[config.mk]
export PLATFORM = ihp-sg13g2
export DESIGN_NAME = operand_forward
export DESIGN_NICKNAME = d
export VERILOG_FILES = /design/src/rtl/pipe_pkg.sv /design/src/rtl/fwd_sel.sv /design/src/rtl/operand_forward.sv
export SDC_FILE = /design/constraint.sdc
export NUM_CORES = 1
export LEC_CHECK = 0
export BUFFER_PORTS_ARGS = -buffer_cell sg13g2_buf_4
export CAP_MARGIN = 5
export CORE_ASPECT_RATIO = 1.25
export CORE_MARGIN = 20
export CORE_UTILIZATION = 46
export CTS_CLUSTER_SIZE = 7
export DETAILED_ROUTE_END_ITERATION = 12
export PLACE_DENSITY = 0.79
export SYNTH_ARGS = -nofsm -noshare
export SYNTH_HDL_FRONTEND = slang
export SYNTH_SLANG_ARGS = --single-unit
[constraint.sdc]
create_clock -name clk -period 1.2 [get_ports clk]
set_input_delay 0.18 -clock clk [delete_from_list [all_inputs] [get_ports clk]]
set_output_delay 0.18 -clock clk [all_outputs]
set_load 0.02 [all_outputs]
[src/rtl/pipe_pkg.sv]
// Shared pipeline types: op-class codes, forward FSM states and
// operand-select encodings.
package pipe_pkg;

   localparam logic [1:0] OP_ALU = 2'b10;
   localparam logic [1:0] OP_LD  = 2'b00;

   typedef enum logic {
      RUN,
      BUBBLE
   } fwd_state_t;

   typedef enum logic [1:0] {
      SEL_RF,
      SEL_R3,
      SEL_R4
   } sel_t;

endpackage

[src/rtl/fwd_sel.sv]
// Single-operand forward qualification, r0 mask and priority.
// Outputs the chosen source; the data mux lives in the caller.
module fwd_sel
   import pipe_pkg::*;
#(
   parameter int REG_W = 5
) (
   input  logic             d4_i,
   input  logic             t4_i,
   input  logic             d3_i,
   input  logic [1:0]       op3_i,
   input  logic [1:0]       op4_i,
   input  logic [REG_W-1:0] src_i,
   output sel_t             sel_o
);

   logic nz;
   logic use3;
   logic use4;

   always_comb begin
      nz   = (src_i != '0);
      // detector flags can be stale, so trust them only with a matching producer
      use3 = d3_i && (op3_i == OP_ALU) && nz;
      use4 = ((t4_i && (op4_i == OP_LD)) ||
              (d4_i && (op4_i == OP_ALU))) && nz;
      sel_o = SEL_RF;
      if (use3) begin
         sel_o = SEL_R3;
      end else if (use4) begin
         sel_o = SEL_R4;
      end
   end

endmodule

[src/rtl/operand_forward.sv]
// Stage-2 operand select, ID/EX operand register and load-use interlock.
// Optional statistics counters enabled by OPFWD_STATS_EN.
module operand_forward
   import pipe_pkg::*;
#(
   parameter int DATA_W = 32,
   parameter int REG_W  = 5
) (
   input  logic              clk,
   input  logic              rst_n,
   input  logic              has2d4,
   input  logic              has2t4,
   input  logic              has2d3,
   input  logic              hbt2d4,
   input  logic              hbt2t4,
   input  logic              hbt2d3,
   input  logic [1:0]        alu_op2,
   input  logic [1:0]        alu_op3,
   input  logic [1:0]        alu_op4,
   input  logic [REG_W-1:0]  rs2,
   input  logic [REG_W-1:0]  rt2,
   input  logic [REG_W-1:0]  rt3,
   input  logic [DATA_W-1:0] rf_a2,
   input  logic [DATA_W-1:0] rf_b2,
   input  logic [DATA_W-1:0] res3,
   input  logic [DATA_W-1:0] res4,
   input  logic              hold,
   output logic [DATA_W-1:0] op_a3,
   output logic [DATA_W-1:0] op_b3,
   output logic              op_valid3,
`ifdef OPFWD_STATS_EN
   output logic [15:0]       fwd_cnt,
   output logic [15:0]       stall_cnt,
`endif
   output logic              stall
);

   fwd_state_t        state_q, state_d;
   logic [DATA_W-1:0] a_q, a_d, b_q, b_d;
   logic [DATA_W-1:0] mux_a, mux_b;
   logic              v_q, v_d;
   logic              hazard;
   logic              cap;
   logic              go_bub;
   sel_t              sel_a, sel_b;

   fwd_sel #(.REG_W(REG_W)) u_sel_a (
      .d4_i (has2d4),
      .t4_i (has2t4),
      .d3_i (has2d3),
      .op3_i(alu_op3),
      .op4_i(alu_op4),
      .src_i(rs2),
      .sel_o(sel_a)
   );

   fwd_sel #(.REG_W(REG_W)) u_sel_b (
      .d4_i (hbt2d4),
      .t4_i (hbt2t4),
      .d3_i (hbt2d3),
      .op3_i(alu_op3),
      .op4_i(alu_op4),
      .src_i(rt2),
      .sel_o(sel_b)
   );

   always_comb begin
      unique case (sel_a)
         SEL_R3:  mux_a = res3;
         SEL_R4:  mux_a = res4;
         default: mux_a = rf_a2;
      endcase
      unique case (sel_b)
         SEL_R3:  mux_b = res3;
         SEL_R4:  mux_b = res4;
         default: mux_b = rf_b2;
      endcase
   end

   always_comb begin
      hazard = (alu_op2 == OP_ALU) && (alu_op3 == OP_LD) &&
               (rt3 != '0) && ((rt3 == rs2) || (rt3 == rt2));
      state_d = state_q;
      a_d     = a_q;
      b_d     = b_q;
      v_d     = v_q;
      stall   = 1'b0;
      cap     = 1'b0;
      go_bub  = 1'b0;
      if (!rst_n) begin
         stall = 1'b0;
      end else if (hold) begin
         stall = 1'b1;
      end else begin
         unique case (state_q)
            RUN: begin
               if (hazard) begin
                  stall   = 1'b1;
                  go_bub  = 1'b1;
                  state_d = BUBBLE;
                  v_d     = 1'b0;
               end else begin
                  cap = 1'b1;
               end
            end
            BUBBLE: begin
               state_d = RUN;
               cap     = 1'b1;
            end
            default: state_d = RUN;
         endcase
         if (cap) begin
            a_d = mux_a;
            b_d = mux_b;
            v_d = 1'b1;
         end
      end
   end

   always_ff @(posedge clk) begin
      if (!rst_n) begin
         state_q <= RUN;
         a_q     <= '0;
         b_q     <= '0;
         v_q     <= 1'b0;
      end else begin
         state_q <= state_d;
         a_q     <= a_d;
         b_q     <= b_d;
         v_q     <= v_d;
      end
   end

   assign op_a3     = a_q;
   assign op_b3     = b_q;
   assign op_valid3 = v_q;

`ifdef OPFWD_STATS_EN
   logic [15:0] fc_q, fc_d, sc_q, sc_d;
   logic        fwd_any;

   always_comb begin
      fwd_any = (sel_a != SEL_RF) || (sel_b != SEL_RF);
      fc_d    = fc_q;
      sc_d    = sc_q;
      if (cap && fwd_any && (fc_q != 16'hFFFF)) begin
         fc_d = fc_q + 16'd1;
      end
      if (go_bub && (sc_q != 16'hFFFF)) begin
         sc_d = sc_q + 16'd1;
      end
   end

   always_ff @(posedge clk) begin
      if (!rst_n) begin
         fc_q <= '0;
         sc_q <= '0;
      end else begin
         fc_q <= fc_d;
         sc_q <= sc_d;
      end
   end

   assign fwd_cnt   = fc_q;
   assign stall_cnt = sc_q;
`else
   logic unused_ok;
   assign unused_ok = go_bub;
`endif

endmodule

; ---- Word-level counts from Yosys, hierarchy flattened
; Index checks and enable logic that the tools add are counted.
[word_totals]
ff_bits = 66
in_bits = 158
output_inout_bits = 66
word_cells = 58
[op_classes]
eq_ne = 10
n_mux = 18
n_bitwise = 2
reduce_logical = 24
[op_table]
columns = operator, n
row1 = $pmux W32 S2, 2
row2 = $reduce_bool A5 Y1, 3
row3 = $logic_and A1 B1 Y1, 13
row4 = $eq A2 B2 Y1 const B, 5
row5 = $eq A5 B5 Y1, 2
row6 = $mux W1, 10
row7 = $mux W2, 4
row8 = $eq A2 B1 Y1 const B, 2
row9 = $logic_not A2 Y1, 2
row10 = $pmux W1 S2, 2
row11 = $logic_or A1 B1 Y1, 3
row12 = $reduce_and A3 Y1, 1
row13 = $ne A2 B1 Y1 const B, 1
row14 = $not A1 Y1, 2
row15 = $reduce_and A2 Y1, 1
row16 = $reduce_bool A2 Y1, 1

; ---- Depth between registers and ports, before layout
; Gate-level depths: netlist of the first run.
[logic_depth]
word_depth = 10
depth_mapped = 8
mapped_depth_nobuf = 5

; ---- By module
; From an unflattened synthesis of the first run, not the netlist that was laid out.
[hier_totals]
cells_unflattened = 784
area_unflattened_um2 = 12885.8
[by_module_without_submodules]
columns = mod, instances, cells_per_inst, area_each_um2, seq_area_each_um2
row1 = operand_forward, 1, 768, 12693.5, 3233.3
row2 = fwd_sel, 2, 8, 96.2, 0.0

; ---- Least setup slack after synthesis of the first run
; Ideal clock, no wire load.
[synth_path]
path_kind = input to output
startpoint = input rs2[4]
endpoint = output stall
t_arrival_ns = 0.961
t_required_ns = 1.020
slack_ns = 0.059
cell_stages = 8
path_buffers = 3
cell_sequence = xor2_1 > nor3_2 > a22oi_1 > o21ai_1 > buf_2 > buf_16 > buf_16 > and2_1
[synth_via]
elab_chain_len = 7
[synth_rtl]
columns = element, line_no
row1 = from (decl), operand_forward.sv:20  ; input logic [REG_W-1:0] rs2,
row2 = $eq A5 B5 Y1, operand_forward.sv:82  ; (rt3 != '0) && ((rt3 == rs2) || (rt3 == rt2));
row3 = $logic_or A1 B1 Y1, operand_forward.sv:82
row4 = $logic_and A1 B1 Y1, operand_forward.sv:82
row5 = $mux W1, operand_forward.sv:97  ; if (hazard) begin
row6 = $mux W1, operand_forward.sv:95  ; unique case (state_q)
row7 = $mux W1, operand_forward.sv:92  ; end else if (hold) begin
row8 = $mux W1, operand_forward.sv:90  ; if (!rst_n) begin
row9 = to (decl), operand_forward.sv:35  ; output logic stall
; Every way passes these cells.

; ---- Worst setup path after layout of the first run
[layout_path]
startpoint = register state_q
endpoint = output stall
[layout_via]
elab_chain_len = 3
[layout_rtl]
columns = element, line_no
row1 = from (decl), operand_forward.sv:38  ; fwd_state_t state_q, state_d;
row2 = from (signal assigned), operand_forward.sv:127  ; state_q <= state_d;
row3 = $mux W1, operand_forward.sv:95
row4 = $mux W1, operand_forward.sv:92
row5 = $mux W1, operand_forward.sv:90
; Every way passes these cells.

==> reports/results.ini, run 1 <==
[logic_synthesis]
ys_top_cells_by_count=inv_1 (69), o21ai_1 (67), dfrbpq_1 (66), mux2_1 (66), and2_1 (65)
netlist.area_leader.share_pct=37.2
ys_warn_count=1
synth_seq_area_share_pct=37.2
synthFlopType=dfrbpq_1
synth_area_leaders=dfrbpq_1 (37%), mux2_1 (14%), a221oi_1 (11%), o21ai_1 (7.0%), and2_1 (6.8%)
yosysUniqueCellTypes=28
synth_seq_cells=66
avgSynthCellArea_um2=15.8
synth_cells=550
syn_area_um2=8690
synth_most_common_cell=inv_1
synth.largest_area_cell=dfrbpq_1

[place]
gp_congestion=0.613
dp.cells=890
dp_hpwl_um=23400
port_buffers=223

[die]
dieArea_um2=31600
placeableCoreArea_um2=18000
start_util_pct=48.2
row_count=39
dieHeight_um=194
io_pins=224
taps=0
die_w_um=163

[timing]
finalCritPeriodShare_pct=117
grt_setup_unrepaired=yes
hold_slack_ns=0.0770
report.final.slew_viol_count=0
drv_fanout=1
period_needed_ns=1.40
setup_viol_count_final=26
layout_setup_ws_ns=-0.200
hold_violations=0
finClkSkew_ns=0.00404
tightest_slew_ns=0.211
max_freq_mhz=714
max_slew_margin_pct=91.6

[routing]
vias=5316
via_per_inst=5.73
routed-wl-metal3_um=12100
drc=0
drtIter0Drc=407
wire_per_inst_um=30.2
wirelength_metal2_um=14100
ant_nets=0
finalWirelength_um=28000
dr_wl_metal4_um=1800
dr.pass1.iters=4

[cells_and_area]
multiInputGateArea_um2=4350
regArea_um2=3240
fin_nets=1074
layout.cells.non_filler=928
drive_gt1_share_pct=33.0
diodes=0
fillCellCount=715
area_growth_syn_to_layout_pct=62.4

[worst_setup_path]
worstSetupPathType=register to output port
cp_num_buf_inv=3
endpoint_kind=output port
crit_arrival_ns=1.22
cp_slowest_cell=dfrbpq_2
required_ns=1.02
cp-start-kind=register
path_common_cell=o21ai_1
critPathTopFamily=buffers and inverters
cp_max_fo=2
cpPeakStageDelay_ns=0.19
crit_chain=nor4_2 > o21ai_1 > o21ai_1 > buf_2 > buf_16 > and2_2 > buf_8

[power_and_ir_drop]
p_sw_mw=1.54
pwr-share-comb_pct=19.4
max-vdd-ir-drop_v=0.00920
totalPowerFinal_mw=7.62
p_leak_nw=401
clock_power_share_pct=37.7
powerDensity_nw_per_um2=540
pwr-share-seq_pct=42.9
sw_frac_of_total_pct=20.3
intPower_mw=6.08

[grt]
antenna_found_initial=0
grt.total_usage_pct=12.0
grt_pass1_wl_um=41000
grt_pass1_vias=5544
grt_max_degree=17
overflow=0

[clocking]
cts.clk_slew.worst_paths_ns=0.03
htree_num_levels=4
cts_tree=done
clock-root-buffer=buf_8
cts_made_buffers=17
clk_latency_ns=0.29
clock_sinks=66
clock_path_buffers=2

[status]
violations=max-fanout violations, negative setup slack
outcome=finished with violations

[flow_run]
maxCapViolations=0

[hold_path]
hp-class=primary input to register

## cells in the final DEF, fill, tap and decap left out, types with 3 or more instances in the layout
master	n
buf_4	237
inv_1	83
o21ai_1	67
mux2_1	66
tiehi	66
dfrbpq_1	65
or2_1	64
a221oi_1	64
and2_1	64
buf_1	54
buf_16	25
buf_8	21
buf_2	15
xor2_1	10
a22oi_1	3
nor4_2	3
## final cells by class
| type | instances | area share [%] |
|---|---|---|
| clock buffers | 17 | 5.31 |
| repair buffers | 335 | 34.3 |
| multi-input cells | 361 | 30.8 |
| flip-flops and latches | 66 | 22.9 |
| tie cells | 66 | 3.39 |
| inverters | 69 | 2.66 |
| clock inverters | 14 | 0.540 |
## worst register-to-register path: cells and delay by family (launching register included)
kind	cells	stage delay, ns
muxes	1	0.16
and+or+nand+nor	1	0.12
DFF	1	0.19
AOI/OAI and AO/OA	2	0.23
buffers and inverters	5	0.49
## per-stage QoR
stage,TNS [ns],setup WS [ns],utilization (%),cell area [um2]
6_report,-2.30,-0.200,78.2,14100
5_1_grt,-4.14,-0.275,78.2,14100
4_1_cts,-4.73,-0.167,78.2,14100
3_5_place_dp,-7.73,-0.173,72.8,13100
3_3_place_gp,-3.76,-0.0849,72.8,13100
2_1_floorplan,0,0.0595,-,9170
## power groups by stage
stage                     clock network [mW]  registers, mW  logic [mW]
after CTS                               2.91           3.27        1.47
final                                   2.87           3.27        1.48
after global routing                    3.00           3.28        1.57
after global placement                     0           3.29        1.41
after floorplan                            0           3.37       0.558
after detailed placement                   0           3.29        1.44
## timing repair
action                     4_1_cts  5_1_grt
setup endpoints to repair        3       65
setup buffers                    7        7
resized for setup                7        6
pin swaps                        2        2
hold buffers                     0        0
## cell families (layout without fill, tap and decap cells)
family,Yosys count,count (layout),share of synthesized area [%]
and+or+nand+nor,148,148,16.0
muxes,66,66,13.8
buffers and inverters,122,435,12.8
xor gates and xnor gates,10,10,1.67
DFF,66,66,37.2
other,1,66,0.0835
AOI/OAI and AO/OA,137,137,18.4
## layer usage
metal   track usage, %  vias to the layer above  part of all wire (%)
Metal5               0                        -                 0.025
Metal4           0.936                        2                   6.4
Metal3            18.0                      241                    43
Metal2            30.8                     2434                    50
Metal1               -                     2639                     -
## flip-flops by register name, summed over array words and instances, names as in the netlist
name	cells
op_valid3	1
state_q	1
op_a3	32
op_b3	32
## final timing paths
kind,from,end,slack [ns],cells past startpoint
worst min register to register,op_valid3,op_valid3,0.33,2
worst max-delay path,state_q,stall,-0.20,7
worst max register to register,state_q,op_a3[18],-0.10,9
worst min-delay path,hold,state_q,0.08,3
(Power assumes the default switching activity.)
==> run 2, diff against run 1 <==
--- a/config.mk
+++ b/config.mk
@@ -5,11 +5,12 @@
 export SDC_FILE = /design/constraint.sdc
 export NUM_CORES = 1
 export LEC_CHECK = 0
+export ABC_AREA = 1
 export BUFFER_PORTS_ARGS = -buffer_cell sg13g2_buf_4
 export CAP_MARGIN = 5
 export CORE_ASPECT_RATIO = 1.25
 export CORE_MARGIN = 20
-export CORE_UTILIZATION = 46
+export CORE_UTILIZATION = 47
 export CTS_CLUSTER_SIZE = 7
 export DETAILED_ROUTE_END_ITERATION = 12
 export PLACE_DENSITY = 0.79
==> reports/results.ini, run 2 <==
[die]
dieArea_um2=33900  ; +7.5%
dieHeight_um=201  ; +3.8%
taps=0  ; unchanged
start_util_pct=48.9  ; +0.72 points
die_w_um=169  ; +3.6%
placeableCoreArea_um2=19900  ; +10%
row_count=41  ; +5.1%
io_pins=224  ; unchanged

[worst_setup_path]
worstSetupPathType=register to output port
crit_arrival_ns=1.05  ; -0.17 ns
reg2regPathDepth=12  ; +3
r2r_end=op_a3[29]
cp-start-kind=register
r2r_setup_slack_ns=0.01  ; +0.11 ns
cp_max_fo=2  ; unchanged
rr_startpoint=state_q
required_ns=1.02  ; about the same
endpoint_kind=output port

[place]
dp_hpwl_um=24200  ; +3.4%
port_buffers=223  ; unchanged
gp_congestion=0.581  ; -5.3%

[clocking]
clock_path_buffers=2  ; unchanged
cts_tree=done
clock-root-buffer=buf_8
clock_sinks=66  ; unchanged
cts_made_buffers=17  ; unchanged
clk_latency_ns=0.30  ; about the same
htree_num_levels=4  ; unchanged
cts.clk_slew.worst_paths_ns=0.03  ; about the same

[power_and_ir_drop]
max-vdd-ir-drop_v=0.0168  ; +83%
pwr-share-seq_pct=42.0  ; -0.9 points
intPower_mw=6.06  ; -0.22%
powerDensity_nw_per_um2=515  ; -4.5%
p_leak_nw=438  ; +9.1%
p_sw_mw=1.65  ; +6.8%
pwr-share-comb_pct=20.6  ; +1.2 points
totalPowerFinal_mw=7.71  ; +1.2%
sw_frac_of_total_pct=21.4  ; +1.1 points
clock_power_share_pct=37.5  ; -0.2 points

[routing]
via_per_inst=5.06  ; -12%
finalWirelength_um=28800  ; +2.7%
wire_per_inst_um=23.7  ; -21%
ant_nets=0  ; unchanged
drtIter0Drc=369  ; -9.3%
dr.pass1.iters=5  ; +1
vias=6136  ; +15%
drc=0  ; unchanged

[logic_synthesis]
synthFlopType=dfrbpq_1
synth-compound-area-share_pct=0.558  ; -18 points
syn_area_um2=9750  ; +12%
ys_top_cells_by_count=nand2_1 (332), nor2b_1 (108), inv_1 (71), dfrbpq_1 (66), nand4_1 (65)
synth_most_common_cell=nand2_1
netlist.area_leader.share_pct=33.2  ; -4.0 points
synth_seq_area_share_pct=33.2  ; -4.0 points
avgSynthCellArea_um2=11.8  ; -25%
yosysUniqueCellTypes=25  ; -11%
synth_seq_cells=66  ; unchanged
synthXorXnorAreaFrac_pct=1.49  ; -0.18 points
ys_warn_count=1  ; unchanged
synth_area_leaders=dfrbpq_1 (33%), nand2_1 (25%), nor2b_1 (10%), nand4_1 (7.3%), inv_1 (4.0%)
synthSimpleGateAreaFrac_pct=52.3  ; +36 points
synth.largest_area_cell=dfrbpq_1
synth_mux_area_share_pct=0  ; -14 points
synth_comb_area_leader=simple AND/OR/NAND/NOR gates
synth_cells=827  ; +50%

[status]
outcome=finished with violations
violations=max-fanout violations, negative setup slack

[timing]
max_slew_margin_pct=92.6  ; +1.0 points
report.final.slew_viol_count=0  ; unchanged
setup_viol_count_final=1  ; -96%
hold_slack_ns=0.0847  ; +0.00776 ns
grt_setup_unrepaired=yes
drv_fanout=1  ; unchanged
finalCritPeriodShare_pct=103  ; -14 points
finClkSkew_ns=0.00546  ; +0.00142 ns
tightest_slew_ns=0.186  ; -0.0252 ns
period_needed_ns=1.23  ; -0.169 ns
layout_setup_ws_ns=-0.0315  ; +0.169 ns
hold_violations=0  ; unchanged
max_freq_mhz=812  ; +14%

[hold_path]
holdPathEnd=state_q
hp-class=primary input to register
min_path_cells=2  ; -1
min_from=hold

[cells_and_area]
drive_gt1_share_pct=30.6  ; -2.4 points
fin_nets=1359  ; +27%
multiInputGateArea_um2=5340  ; +23%
regArea_um2=3240  ; unchanged
fillCellCount=974  ; +36%
layout_commonest_cell=nand2_1
area_growth_syn_to_layout_pct=53.5
mostFrequentLayoutCells=nand2_1 (327), buf_4 (236), nor2b_1 (108)
diodes=0  ; unchanged

[grt]
grt.total_usage_pct=11.5  ; -0.52 points
antenna_found_initial=0  ; unchanged
grt_pass1_wl_um=42800  ; +4.3%
grt_max_degree=17  ; unchanged
grt_pass1_vias=6134  ; +11%
overflow=0  ; unchanged

[flow_run]
maxCapViolations=0  ; unchanged

run 2: cell types whose count changed in the layout (fill, tap and decap cells not counted), moves of 65 or more:
cell | before | now
mux2_1 | 66 | 0
nand2_1 | 2 | 327
nand4_1 | 0 | 65
nor2b_1 | 2 | 108
o21ai_1 | 67 | 2
run 2: critical path, stage by stage (launching register included):
cell and delay, ns:
dfrbpq_2 0.19, nor2_2 0.04, nand4_1 0.12, a21oi_2 0.11
nand2_2 0.07, nand2_2 0.05, nand2_2 0.06, inv_2 0.04
buf_8 0.07
run 2: kinds of logic (layout without fill, tap and decap cells):
logic type             count (synthesis)  count (layout)
AO/OA/AOI/OAI                          6               6
XOR/XNOR                              10              10
buffers and inverters                134             455
flip-flops                            66              66
other                                  1              66
AND/OR/NAND/NOR                      610             610
run 2: how the worst max path moves through the flow:
stage | cells after the start | from | slack [ns] | end
3_5_place_dp | 11 | alu_op3[0] | -0.18 | op_b3[12]
3_3_place_gp | 12 | alu_op3[0] | -0.1 | op_a3[11]
5_1_grt | 8 | state_q | -0.11 | stall
2_1_floorplan | 12 | alu_op3[0] | 0.14 | op_a3[10]
4_1_cts | 8 | state_q | -0.06 | stall
6_report | 8 | state_q | -0.03 | stall
run 2: power groups by stage:
stage                     Sequential [mW]  Clock [mW]  Combinational (mW)
after floorplan                      3.34           0               0.728
after CTS                            3.24        2.93                1.56
after global routing                 3.25        3.03                1.72
after global placement               3.26           0                1.53
final                                3.24        2.89                1.59
after detailed placement             3.26           0                1.54
run 2: layout make-up:
class / count / area share (%)
multi-input combinational: 626 / 35.7
timing repair buffer: 348 / 31.1
sequential: 66 / 21.6
clock buffer: 17 / 5.01
tie: 66 / 3.20
inverter: 76 / 2.89
clock inverter: 14 / 0.509
run 2: repair_timing:
item,4_1_cts,5_1_grt
hold buffers,0,0
setup endpoints to repair,9,64
pin swaps,3,2
resized for setup,8,22
setup buffers,4,3
run 2: per-layer routing:
layer   vias to the layer above  wire, um  global-route usage, %
Metal2                     2677     15100                   29.2
Metal1                     3279         -                      -
Metal3                      173     12600                   18.0
Metal5                        -        25                      0
Metal4                        7      1020                  0.233
run 2: through the flow:
step | worst slack (ns) | util (%) | setup TNS (ns) | area (um2) | std cells
after CTS | -0.0604 | 74.5 | -0.299 | 14900 | 1211
after floorplan | 0.141 | - | 0 | 10200 | 892
after global placement | -0.0966 | 70.0 | -4.03 | 14000 | 1175
final | -0.0315 | 75.1 | -0.0315 | 15000 | 1213
after detailed placement | -0.176 | 70.1 | -6.54 | 14000 | 1176
after global routing | -0.112 | 75.1 | -1.20 | 15000 | 1213
==> run 3, diff against run 2 <==
--- a/config.mk
+++ b/config.mk
@@ -10,10 +10,11 @@
 export CAP_MARGIN = 5
 export CORE_ASPECT_RATIO = 1.25
 export CORE_MARGIN = 20
-export CORE_UTILIZATION = 47
+export CORE_UTILIZATION = 45
 export CTS_CLUSTER_SIZE = 7
 export DETAILED_ROUTE_END_ITERATION = 12
-export PLACE_DENSITY = 0.79
+export PLACE_DENSITY = 0.76
 export SYNTH_ARGS = -nofsm -noshare
 export SYNTH_HDL_FRONTEND = slang
 export SYNTH_SLANG_ARGS = --single-unit
+export TNS_END_PERCENT = 30
==> reports/results.ini, run 3 (same netlist as run 2, synthesis figures left out) <==
[place]
place_area_um2=14000  ; about the same
dp_hpwl_um=24300  ; +0.34%
gp_congestion=0.584  ; +0.55%
dp.cells=1171  ; -0.43%
post-place-ws_ns=-0.160  ; +0.0167 ns
port_buffers=223  ; unchanged

[die]
dieArea_um2=35100  ; +3.5%
dieHeight_um=205  ; +1.8%
row_count=42  ; +2.4%
die_w_um=172  ; +1.7%
placeableCoreArea_um2=20800  ; +4.4%
taps=0  ; unchanged
start_util_pct=46.9  ; -2.0 points
io_pins=224  ; unchanged

[worst_setup_path]
path_common_cell=nand2_2
crit_arrival_ns=1.10  ; +0.05 ns
crit_chain=nor2_2 > nand4_1 > a21oi_1 > nand2_1 > nand2_2 > nand2_2 > inv_2 > buf_8
cp_slowest_cell=dfrbpq_1
rr_startpoint=state_q
worstSetupPathType=register to output port
cpPeakStageDelay_ns=0.18  ; about the same
cp_max_fo=2  ; unchanged
required_ns=1.02  ; about the same
endpoint_kind=output port
cp-start-kind=register
startpoint=state_q

[hold_path]
min_from=hold
hp-class=primary input to register

[cells_and_area]
final_cell_area_um2=15700  ; +5.2%
fillCellCount=1020  ; +4.7%
fin_nets=1362  ; +0.22%
area_growth_syn_to_layout_pct=61.4
fin_util_pct=75.6  ; +0.59 points
layout.cells.non_filler=1216  ; +0.25%
diodes=0  ; unchanged
layout_commonest_cell=nand2_1
mostFrequentLayoutCells=nand2_1 (249), buf_4 (242), nor2b_1 (102)
drive_gt1_share_pct=37.6  ; +7.0 points

[timing]
max_slew_margin_pct=90.0  ; -2.6 points
finClkSkew_ns=0.00548  ; +0.0000200 ns
period_needed_ns=1.28  ; +0.0505 ns
report.final.slew_viol_count=0  ; unchanged
drv_fanout=1  ; unchanged
tightest_slew_ns=0.250  ; +0.0645 ns
hold_slack_ns=0.0614  ; -0.0234 ns
finalCritPeriodShare_pct=107  ; +4.2 points
layout_setup_ws_ns=-0.0820  ; -0.0505 ns
grt_setup_unrepaired=yes
setup_tns_ns=-1.11  ; -1.08 ns
hold_violations=0  ; unchanged
max_freq_mhz=780  ; -3.9%
setup_viol_count_final=36  ; +35

[clocking]
cts.clk_slew.worst_paths_ns=0.03  ; about the same
clock_sinks=66  ; unchanged
hold_buffers=0  ; unchanged
cts_made_buffers=17  ; unchanged
clock-root-buffer=buf_8
clk_latency_ns=0.30  ; about the same
cts_tree=done
htree_num_levels=4  ; unchanged
clock_path_buffers=2  ; unchanged

[status]
outcome=finished with violations
violations=max-fanout violations, negative setup slack

[routing]
via_per_inst=5.03  ; -0.51%
vias=6120  ; -0.26%
wire_per_inst_um=24.2  ; +2.1%
drc=0  ; unchanged
ant_nets=0  ; unchanged
dr.pass1.iters=5  ; unchanged
drtIter0Drc=460  ; +25%
finalWirelength_um=29400  ; +2.3%

[power_and_ir_drop]
max-vdd-ir-drop_v=0.0174  ; +3.6%
p_leak_nw=459  ; +4.8%
totalPowerFinal_mw=7.86  ; +1.9%
powerDensity_nw_per_um2=499  ; -3.1%

[grt]
grt_pass1_wl_um=42500  ; -0.74%
grt.total_usage_pct=11.0  ; -0.46 points
grt_pass1_vias=6040  ; -1.5%
grt_max_degree=17  ; unchanged
antenna_found_initial=0  ; unchanged
overflow=0  ; unchanged

[flow_run]
maxCapViolations=0  ; unchanged

[run 3: power by group]
group | internal, mW | switching (mW) | total (mW)
Sequential | 3.18 | 0.0607 | 3.24
Clock | 2.03 | 0.855 | 2.88
Combinational | 0.958 | 0.779 | 1.74
Total | 6.16 | 1.70 | 7.86
[run 3: repair_timing]
| action | 4_1_cts | 5_1_grt |
|---|---|---|
| pin swaps | 3 | 3 |
| resized for setup | 6 | 124 |
| setup buffers | 3 | 11 |
| endpoints found under the setup margin | 58 | 63 |
[run 3: layer usage]
metal / track usage, % / vias up / wire, um
Metal4: 0.971 / 0 / 1550
Metal5: 0 / - / 0
Metal2: 28.3 / 2641 / 16000
Metal1: - / 3293 / -
Metal3: 16.2 / 186 / 11900
[run 3: worst max-delay path: cells and delay by family, from the launching register on]
kind	cells	cell delay (ns)
flip-flops	1	0.18
buffers and inverters	2	0.11
AO/OA/AOI/OAI	1	0.15
AND/OR/NAND/NOR	5	0.37
[run 3: layout make-up]
class	count	area (um2)	share of cell area (%)
clock buffer	17	749	4.76
clock inverter	14	76.2	0.484
inverter	76	432	2.74
multi-input combinational	626	5640	35.8
sequential	66	3230	20.5
tie	66	479	3.04
timing repair buffer	351	5130	32.6
[run 3: final timing paths]
kind / endpoint / slack (ns) / depth (start not counted)
max: stall / -0.08 / 8
max reg2reg: op_b3[1] / -0.08 / 13
min: state_q / 0.06 / 2
min reg2reg: op_valid3 / 0.31 / 2
